`src/rtl/return_addr_stack_if.sv`:
```
// rtl/return_addr_stack_if.sv - Call/return request and counter-redirect bundle for the return-address stack
interface return_addr_stack_if #(
  parameter int AW = 26,
  parameter int PW = 3
);
  // Requests from the fetch/decode side
  logic          call;
  logic          ret;
  logic [AW-1:0] ret_addr_in;
  logic          flush;
  logic          clr_flags;

  // Redirect pair toward the program counter's load interface
  logic          load;
  logic [AW-1:0] load_val;

  // Status
  logic [AW-1:0] top_addr;
  logic [PW:0]   depth;
  logic          empty;
  logic          full;
  logic          overflow;
  logic          underflow;

  // Requester side: issues call/ret, observes redirect and status
  modport master (
    output call, ret, ret_addr_in, flush, clr_flags,
    input  load, load_val, top_addr, depth, empty, full, overflow, underflow
  );

  // Stack side
  modport slave (
    input  call, ret, ret_addr_in, flush, clr_flags,
    output load, load_val, top_addr, depth, empty, full, overflow, underflow
  );
endinterface

```
`src/rtl/return_addr_stack.sv`:
```
// rtl/return_addr_stack.sv - Circular return-address stack driving the program counter's load/load_val redirect
module return_addr_stack #(
  parameter int AW    = 26,
  parameter int DEPTH = 8,
  parameter int PW    = 3
) (
  input  logic                 clk,
  input  logic                 reset,
  return_addr_stack_if.slave   bus
);

  localparam logic [PW:0] FULL_CNT = DEPTH[PW:0];

  // Storage and registered state
  logic [AW-1:0] mem [DEPTH];
  logic [PW-1:0] tp;
  logic [PW:0]   cnt;
  logic          load_r;
  logic [AW-1:0] load_val_r;
  logic          ovf_r;
  logic          unf_r;

  // Decoded per-cycle events
  logic          is_empty;
  logic          is_full;
  logic          pop_ok;
  logic          replace;
  logic          push;
  logic          ovf_set;
  logic          unf_set;
  logic [PW-1:0] tp_nxt;
  logic [PW:0]   cnt_nxt;
  logic          wr_en;
  logic [PW-1:0] wr_idx;

  assign is_empty = (cnt == '0);
  assign is_full  = (cnt == FULL_CNT);

  // Classify this cycle's request; flush suppresses call and ret entirely.
  // A ret on a non-empty stack pops; if a call arrives with it the pushed
  // address simply replaces the popped top, so tp and depth stay put.
  // A ret on an empty stack only flags underflow and lets any call proceed.
  always_comb begin
    pop_ok  = 1'b0;
    replace = 1'b0;
    push    = 1'b0;
    ovf_set = 1'b0;
    unf_set = 1'b0;
    tp_nxt  = tp;
    cnt_nxt = cnt;
    wr_en   = 1'b0;
    wr_idx  = tp;
    if (bus.flush) begin
      cnt_nxt = '0;
    end else begin
      if (bus.ret && !is_empty) begin
        pop_ok = 1'b1;
        if (bus.call) begin
          replace = 1'b1;
          wr_en   = 1'b1;
          wr_idx  = tp;
        end else begin
          tp_nxt  = tp - 1'b1;
          cnt_nxt = cnt - 1'b1;
        end
      end else begin
        unf_set = bus.ret;
        if (bus.call) begin
          push    = 1'b1;
          tp_nxt  = tp + 1'b1;
          wr_en   = 1'b1;
          wr_idx  = tp + 1'b1;
          if (is_full) begin
            ovf_set = 1'b1;
          end else begin
            cnt_nxt = cnt + 1'b1;
          end
        end
      end
    end
  end

  // Pointer, depth, redirect pulse and sticky flags
  always_ff @(posedge clk) begin
    if (reset) begin
      tp         <= '0;
      cnt        <= '0;
      load_r     <= 1'b0;
      load_val_r <= '0;
      ovf_r      <= 1'b0;
      unf_r      <= 1'b0;
    end else begin
      tp     <= tp_nxt;
      cnt    <= cnt_nxt;
      load_r <= pop_ok;
      if (pop_ok) begin
        load_val_r <= mem[tp];
      end
      ovf_r <= (ovf_r && !bus.clr_flags) || ovf_set;
      unf_r <= (unf_r && !bus.clr_flags) || unf_set;
    end
  end

  // Entry storage; contents need no reset since depth gates every read
  always_ff @(posedge clk) begin
    if (!reset && wr_en) begin
      mem[wr_idx] <= bus.ret_addr_in;
    end
  end

  assign bus.load      = load_r;
  assign bus.load_val  = load_val_r;
  assign bus.top_addr  = is_empty ? '0 : mem[tp];
  assign bus.depth     = cnt;
  assign bus.empty     = is_empty;
  assign bus.full      = is_full;
  assign bus.overflow  = ovf_r;
  assign bus.underflow = unf_r;

endmodule

```
`src/flat_wrapper.sv`:
```
// flat-port wrapper written by rule: the top's interface ports become plain ports
module return_addr_stack_flat 
#(
  parameter int AW    = 26,
  parameter int DEPTH = 8,
  parameter int PW    = 3
)
  (clk, reset, bus_call, bus_ret, bus_ret_addr_in, bus_flush, bus_clr_flags, bus_load, bus_load_val, bus_top_addr, bus_depth, bus_empty, bus_full, bus_overflow, bus_underflow);
  return_addr_stack_if #(.AW(AW), .PW(PW)) bus_i ();
  input  logic clk;
  input  logic reset;
  input wire logic [$bits(bus_i.call)-1:0] bus_call;
  input wire logic [$bits(bus_i.ret)-1:0] bus_ret;
  input wire logic [$bits(bus_i.ret_addr_in)-1:0] bus_ret_addr_in;
  input wire logic [$bits(bus_i.flush)-1:0] bus_flush;
  input wire logic [$bits(bus_i.clr_flags)-1:0] bus_clr_flags;
  output wire logic [$bits(bus_i.load)-1:0] bus_load;
  output wire logic [$bits(bus_i.load_val)-1:0] bus_load_val;
  output wire logic [$bits(bus_i.top_addr)-1:0] bus_top_addr;
  output wire logic [$bits(bus_i.depth)-1:0] bus_depth;
  output wire logic [$bits(bus_i.empty)-1:0] bus_empty;
  output wire logic [$bits(bus_i.full)-1:0] bus_full;
  output wire logic [$bits(bus_i.overflow)-1:0] bus_overflow;
  output wire logic [$bits(bus_i.underflow)-1:0] bus_underflow;
  assign bus_i.call = bus_call;
  assign bus_i.ret = bus_ret;
  assign bus_i.ret_addr_in = bus_ret_addr_in;
  assign bus_i.flush = bus_flush;
  assign bus_i.clr_flags = bus_clr_flags;
  assign bus_load = bus_i.load;
  assign bus_load_val = bus_i.load_val;
  assign bus_top_addr = bus_i.top_addr;
  assign bus_depth = bus_i.depth;
  assign bus_empty = bus_i.empty;
  assign bus_full = bus_i.full;
  assign bus_overflow = bus_i.overflow;
  assign bus_underflow = bus_i.underflow;
  return_addr_stack #(.AW(AW), .DEPTH(DEPTH), .PW(PW)) u_core (.clk(clk), .reset(reset), .bus(bus_i));
endmodule
```
`config.mk`:
```
export PLATFORM = asap7
export DESIGN_NAME = return_addr_stack_flat
export DESIGN_NICKNAME = d
export VERILOG_FILES = /design/src/rtl/return_addr_stack_if.sv /design/src/rtl/return_addr_stack.sv /design/src/flat_wrapper.sv
export SDC_FILE = /design/constraint.sdc
export NUM_CORES = 1
export LEC_CHECK = 0
export BUFFER_PORTS_ARGS = -buffer_cell BUFx2_ASAP7_75t_R
export CORE_MARGIN = 1
export CORE_UTILIZATION = 45
export CORNER = BC
export CTS_BUF_LIST = BUFx8_ASAP7_75t_R
export DETAILED_ROUTE_END_ITERATION = 8
export HOLD_SLACK_MARGIN = 6.0
export PLACE_DENSITY = 0.6
export SYNTH_ARGS = -nofsm -noshare
export SYNTH_HDL_FRONTEND = slang
export SYNTH_SLANG_ARGS = --single-unit
export TNS_END_PERCENT = 5
```
`constraint.sdc`:
```
# times in ps, capacitances in fF
create_clock -name clk -period 320 [get_ports clk]
set_input_delay 32 -clock clk [delete_from_list [all_inputs] [get_ports clk]]
set_output_delay 32 -clock clk [all_outputs]
set_load 3 [all_outputs]
```
# Word-level counts from Yosys, hierarchy flattened

Memory sizes are Yosys's and may differ from the RTL's. A register that Yosys moved wholly into a read port is not among the register bits.
Index checks and enable logic that the tools add are counted.

Flip-flop bits (word level): 36
Bits in writable memories: 208
Bits of input ports: 32
Output and inout port bits: 61
Logic and storage cells: 53
Memories: 1

Add/sub/neg operators: 4
Equal/unequal tests: 3
Multiplexer cells: 24
Bitwise gates (word level): 1
Reduce and logical (&&, ||, !) cells: 14

Memory list:

| memory     | depth | bits a word | rd ports | clocked after memory_dff | write ports | line                    | RTL |
|---|---|---|---|---|---|---|---|
| u_core.mem | 8     | 26          | 1        | 1                        | 1           | return_addr_stack.sv:15 | `logic [AW-1:0] mem [DEPTH];` |

Operator list:

| kind                  | number |
|---|---|
| $mux W26              | 1 |
| $mux W3               | 7 |
| $mux W4               | 4 |
| $mux W1               | 12 |
| $add A4 B1 Y4 const B | 1 |
| $eq A4 B4 Y1 const B  | 1 |
| $logic_and A1 B1 Y1   | 4 |
| $logic_not A4 Y1      | 1 |
| $sub A4 B1 Y4 const B | 1 |
| $add A3 B1 Y3 const B | 1 |
| $logic_not A1 Y1      | 3 |
| $reduce_and A3 Y1     | 1 |
| $sub A3 B1 Y3 const B | 1 |
| $logic_or A1 B1 Y1    | 2 |
| $ne A2 B1 Y1 const B  | 1 |
| $ne A2 B2 Y1 const B  | 1 |
| $reduce_and A2 Y1     | 1 |
| $reduce_bool A2 Y1    | 1 |
| $reduce_or A2 Y1      | 1 |
| $not A1 Y1            | 1 |

# Depth between registers and ports, before layout

Gate-level depths: netlist of run 1.

Depth in word-level cells: 7
Depth in mapped cells: 12
Depth with buffers taken out: 7

# Worst setup path before layout of run 1

Ideal clock, no wire load.

Path kind: flip-flop to flip-flop
Start: reg u_core.cnt[2], in the netlist u_core.bus.depth[2]
End: mem u_core.mem[2][10]
Library setup time: 15.0 ps
Arrival: 226.3 ps
Data required time: 305.0 ps
Setup slack: 78.7 ps
Stages on the path, launching flop included: 11
Buffers on the path: 3
Clock period less this slack: 241.3 ps
Cells stage by stage: DFFHQNx1 > NAND3x2 > OR2x2 > BUFx6f > INVx5 > OA211x2 > AO21x1 > BUFx6f > NAND2x2 > BUFx3 > AO21x2

Word-level cells in the longest chain between the ends: 5

Ends and longest elaborated chain:

| what                   | line                    | RTL |
|---|---|---|
| from (decl)            | return_addr_stack.sv:17 | `logic [PW:0] cnt;` |
| from (signal assigned) | return_addr_stack.sv:94 | `cnt <= cnt_nxt;` |
| $logic_not A4 Y1       | return_addr_stack.sv:36 | `assign is_empty = (cnt == '0);` |
| $logic_not A1 Y1       | return_addr_stack.sv:56 | `if (bus.ret && !is_empty) begin` |
| $logic_and A1 B1 Y1    | return_addr_stack.sv:56 |  |
| $mux W3                | return_addr_stack.sv:56 |  |
| $mux W3                | return_addr_stack.sv:53 | `if (bus.flush) begin` |
| to (decl)              | return_addr_stack.sv:15 |  |

No other way between the ends.

==> flow_metrics.tcl, run 1 <==
set metrics [dict create \
    drt_iter0_drc 244 \
    die_w_microns 21.2 \
    wl_m4_microns 223 \
    hold_class "in2reg" \
    slowest_delay_ps 47 \
    critPathLaunchType "flip-flop" \
    clock.fmax_mhz 3210 \
    clock_sinks 247 \
    die_area_sq_um 449 \
    timing.hold.ws_ps 6.61 \
    initial_utilization_pct 45.8 \
    ys_seq_elements 247 \
    wl_m2_microns 1550 \
    status "finished, final reports clean" \
    grt_pass1_vias 10388 \
    crit_type "reg2out" \
    yosys-top-cells-count "266 x NAND2x1, 247 x DFFHQNx1, 187 x OA21x2, 147 x INVx1, 108 x OA211x2" \
    portBuffers 92 \
    ys.flop_type "DFFHQNx1" \
    cts-buffers-inserted 29 \
    ios 93 \
    placedInstanceArea_sq_um 171 \
    cp_max_fo 15 \
    cts_tree "built" \
    maxSlewHeadroom_pct 62.3 \
    core_area_sq_um 361 \
    area_delta_synth_final_pct 11.1 \
    synth_fp_nets 1324 \
    grt-ovfl-total 0 \
    cp_slowest_cell "DFFHQNx1" \
    setup_violations 0 \
    cp_cell_sequence "NOR2x1 > BUFx3 > OA211x2 > OR4x1 > AND2x2 > BUFx2" \
    rsz0062_at_grt "true" \
    clockBufferDepth 3 \
    clockRootBuffer "BUFx8" \
    power_density_nw_per_um2 19800 \
    cp.required_ps 288 \
    ys_seq_area_share_pct 43.5 \
    htree_levels 1 \
    crit_buf_inv 2 \
    clkTransAtPathRegs_ps 12 \
    ant_nets 0 \
    fin_crit_ps 311 \
    gp_congestion 0.536 \
    insertion_delay_ps 65 \
    cp_top_family "simple AND/OR/NAND/NOR gates" \
    async_reset_ff_share_pct 0 \
    slew_viol_final 0 \
    layout-drive-gt1-share_pct 42.1 \
    tightest_slew_ps 120 \
    diodes 0 \
    dr.pass1.iters 3 \
    cts_setup_buffers 0 \
    yosys_warnings 1 \
    final.setup_skew_ps 5.43 \
    avgSynthCellArea_sq_um 0.128 \
    synthDistinctLibCells 30 \
    synth.area.top_cells "DFFHQNx1 43%, NAND2x1 14%, OA21x2 12%, OA211x2 7.6%, INVx1 3.9%" \
    crit_path_end_kind "primary output" \
    placed_cells 1451 \
    n_fill_cell 1972 \
    final_hold_viol_count 0 \
    vdd_drop_max_mv 4.45 \
    num_rows 70 \
    period_share_pct 97.3 \
    dr_wl_m3_microns 1660 \
    wl_per_cell_microns 2.23 \
    synth_top_area_share_pct 43.5 \
    grt_usage_pct 9.26 \
    nNetsFinal 1453 \
    fin_util_pct 50.9 \
    num_vias 11564 \
    final_cell_area_sq_um 184 \
    die_y_microns 21.2 \
    yosysTopAreaCell "DFFHQNx1" \
    synthCells 1292 \
    synth_area_sq_um 166 \
    route.detailed.drc 0 \
    viasPerCell 7.31 \
    grt_pass1_wl_microns 5430 \
    max-cap-violations 0 \
    critPathArrivalTime_ps 279 \
    p_leak_nw 125 \
    totalWireLength_microns 3520 \
    hpwl_microns 2130 \
    stdcell_count 1582 \
    yosysMostFrequentCell "NAND2x1" \
    grt_max_degree 53 \
]
## placed cells by master, fill, tap and decap left out, drive strengths merged
| cell type | n |
|---|---|
| OR4 | 30 |
| OAI21 | 7 |
| AOI21 | 1 |
| OA211 | 108 |
| OA21 | 187 |
| AND2 | 39 |
| DFFHQN | 247 |
| AO21 | 65 |
| OA33 | 1 |
| AND4 | 2 |
| BUF | 239 |
| OR5 | 5 |
| XNOR2 | 4 |
| NAND2 | 268 |
| NOR3 | 2 |
| AND3 | 29 |
| OR2 | 1 |
| INV | 161 |
| AO32 | 28 |
| NOR2 | 7 |
| NAND3 | 2 |
| OR3 | 9 |
## logic make-up (layout without fill, tap and decap cells)
family	after synthesis	after routing	synth area share, %
AOI/OAI and AO/OA	397	397	25.4
and+or+nand+nor	394	394	21.5
DFF	247	247	43.5
buffers and inverters	250	400	9.27
xor gates and xnor gates	4	4	0.387
## worst min-delay path, stage by stage
cell	delay (ps)
BUFx2	10
BUFx2	18
OA21x2	19
## per-layer routing
layer  up-vias  share of wire, %  track usage [%]
M2        6442                44             22.9
M1        4587                 -                -
M7           -                 0                0
M4          88               6.3             1.82
M3         447                47             18.5
M5           0               2.5             1.76
M6           0                 0                0
## worst paths after layout
path	slack (ps)	end	cells past startpoint	startpoint
worst max-delay path	9	bus_top_addr[5]	6	flip-flop
worst min-delay path	7	u_core.mem[0][9]$_DFFE_PP_	3	bus_ret_addr_in[9]
worst max register to register	49	u_core.mem[3][24]$_DFFE_PP_	8	u_core.bus.depth[2]$_SDFFE_PP0P_
worst min register to register	43	u_core.bus.load_val[10]$_SDFFE_PP0P_	2	u_core.bus.load_val[10]$_SDFFE_PP0P_
## stage by stage
stage	setup WS (ps)	total power (W)	setup TNS [ps]
after floorplan	78.7	0.00256	0
after global placement	53.2	0.00267	0
after detailed placement	50.8	0.00268	0
after CTS	5.09	0.00365	0
after global routing	-2.09	0.00375	-3.57
final	8.66	0.00364	0
## timing repair
item / CTS / global route
hold buffers: 79 / 0
setup endpoints to repair: 1 / 7
hold endpoints to repair: 212 / 0
pin swaps: 0 / 0
cloned: 0 / 0
gates resized for setup: 1 / 2
## state kept, by name, indices dropped and copies added (netlist names), named ones only
name / cells
u_core.mem: 208
u_core.bus.load_val: 26
u_core.bus.depth: 4
u_core.tp: 3
u_core.bus.load: 1
u_core.bus.overflow: 1
u_core.bus.underflow: 1
## area by class of cell
type                    count  area (sq um)  area share (%)
well taps                 140          4.08            2.22
inverters                 148          6.56            3.57
clock inverters            13         0.627           0.341
multi-input cells         795          78.3            42.6
flip-flops and latches    247          72.0            39.2
clock buffers              39          6.82            3.71
repair buffers            200          15.6            8.46
## report_power, final
part           switching [W]  internal, W  total, W
Combinational       0.000420     0.000523  0.000943
Clock               0.000420     0.000556  0.000977
Sequential          0.000148      0.00157   0.00172
Note: power is estimated with default switching activity, not from simulation.
==> run 2, diff against run 1 <==
- CORE_MARGIN: 1 -> 1.2
==> flow_metrics.tcl, run 2 (same netlist as run 1, synthesis figures left out) <==
set metrics [dict create \
    dr.pass1.iters 4 \
    hold_class "in2reg" \
    regMostFlops "u_core.mem" \
    fin_crit_ps 312 \
    drt_iter0_drc 201 \
    initial_utilization_pct 45.8 \
    die_w_microns 21.6 \
    r2r_start "u_core.bus.depth[2]$_SDFFE_PP0P_" \
    gp_congestion 0.520 \
    num_rows 70 \
    period_share_pct 97.4 \
    vdd_drop_max_mv 6.15 \
    power_density_nw_per_um2 19800 \
    cp.required_ps 288 \
    wl_per_cell_microns 2.27 \
    critPathArrivalTime_ps 280 \
    nNetsFinal 1464 \
    core_area_sq_um 361 \
    viasPerCell 7.32 \
    largest_reg_flops 208 \
    final_cell_area_sq_um 185 \
    r2r_cells 8 \
    mostFrequentLayoutCells "266 x NAND2x1, 246 x DFFHQNx1, 187 x OA21x2" \
    slew_viol_final 0 \
    cts_tree "built" \
    dr_wl_m3_microns 1720 \
    num_vias 11661 \
    ant_nets 0 \
    cp_max_fo 26 \
    whs_path_depth 4 \
    ios 93 \
    final.setup_skew_ps 5.17 \
    timing.hold.ws_ps 11.6 \
    insertion_delay_ps 65 \
    hpwl_microns 2120 \
    grt_max_degree 53 \
    min_to "u_core.bus.overflow$_SDFF_PP0_" \
    die_y_microns 21.6 \
    layout_commonest_cell "NAND2x1" \
    route.detailed.drc 0 \
    die_area_sq_um 466 \
    crit_path_end_kind "primary output" \
    area_delta_synth_final_pct 11.7 \
    clkTransAtPathRegs_ps 11 \
    htree_levels 1 \
    wl_m2_microns 1550 \
    tightest_slew_ps 119 \
    totalWireLength_microns 3620 \
    setup_violations 0 \
    post-place-ws_ps 49.7 \
    placedInstanceArea_sq_um 171 \
    r2r-end "u_core.mem[6][9]$_DFFE_PP_" \
    n_fill_cell 1929 \
    crit_type "reg2out" \
    wl_m4_microns 260 \
    clock.fmax_mhz 3210 \
    grt_pass1_vias 10360 \
    max-cap-violations 0 \
    cts-buffers-inserted 30 \
    layout-drive-gt1-share_pct 42.7 \
    p_leak_nw 126 \
    maxSlewHeadroom_pct 62.9 \
    grt-ovfl-total 0 \
    rsz0062_at_grt "true" \
    grt_usage_pct 9.18 \
    clockRootBuffer "BUFx8" \
    clockBufferDepth 3 \
    portBuffers 92 \
    status "finished, final reports clean" \
    grt_pass1_wl_microns 5480 \
    final_hold_viol_count 0 \
    diodes 0 \
    fin_ws_ps 8.29 \
    clock_sinks 247 \
    rrSetupSlack_ps 45 \
    critPathLaunchType "flip-flop" \
    hp-start "reset" \
]
-- run 2: worst max-delay path by stage --
stage,cells after the start,slack [ps],start,end
after global routing,7,-2,flip-flop,bus_top_addr[17]
final,5,8,flip-flop,bus_top_addr[11]
after global placement,8,55,u_core.bus.depth[2]$_SDFFE_PP0P_,u_core.mem[2][11]$_DFFE_PP_
after floorplan,10,79,u_core.bus.depth[2]$_SDFFE_PP0P_,u_core.mem[2][10]$_DFFE_PP_
after CTS,6,-0.2,flip-flop,bus_top_addr[22]
after detailed placement,8,50,u_core.bus.depth[2]$_SDFFE_PP0P_,u_core.mem[6][12]$_DFFE_PP_
-- run 2: through the flow --
stage          instances  utilization, %  TNS [ps]  power [W]
2_1_floorplan       1292               -         0    0.00256
3_3_place_gp        1452            47.3         0    0.00268
3_5_place_dp        1452            47.3         0    0.00268
4_1_cts             1590            51.1    -0.181    0.00367
5_1_grt             1593            51.2     -4.69    0.00376
6_report            1593            51.2         0    0.00366
-- run 2: worst max-delay path: stages (launching register included) --
cell and delay, ps:
DFFHQNx1 49, AND2x2 46, OA211x2 47, OR4x1 27, AND2x2 16, BUFx2 16
-- run 2: area by class of cell --
| class | count | area (sq um) | share of cell area, % |
|---|---|---|---|
| Timing Repair Buffer | 209 | 16.4 | 8.84 |
| Tap cell | 140 | 4.08 | 2.21 |
| Clock inverter | 14 | 0.714 | 0.386 |
| Timing Repair inverter | 1 | 0.0583 | 0.0315 |
| Clock buffer | 39 | 6.82 | 3.69 |
| Sequential cell | 247 | 72.0 | 38.9 |
| Multi-Input combinational cell | 795 | 78.3 | 42.3 |
| Inverter | 148 | 6.59 | 3.56 |
-- run 2: report_power, final --
part	internal [W]	total, W	switching, W
combinational	0.000528	0.000954	0.000426
sequential	0.00157	0.00172	0.000147
clock	0.000559	0.000983	0.000424
total	0.00266	0.00366	0.000997
-- run 2: metal layers --
metal | track usage, % | vias up | part of all wire [%]
M2 | 22.5 | 6457 | 43
M4 | 1.95 | 90 | 7.2
M1 | - | 4609 | -
M6 | 0 | 0 | 0
M7 | 0 | - | 0
M3 | 18.5 | 505 | 48
M5 | 1.65 | 0 | 2.5
-- run 2: timing repair --
| action | 4_1_cts | 5_1_grt |
|---|---|---|
| hold buffers | 85 | 1 |
| gates cloned | 0 | 1 |
| setup buffers | 0 | 1 |
| setup endpoints to repair | 21 | 25 |
| resized for setup | 3 | 6 |
| endpoints found under the hold margin | 213 | 1 |
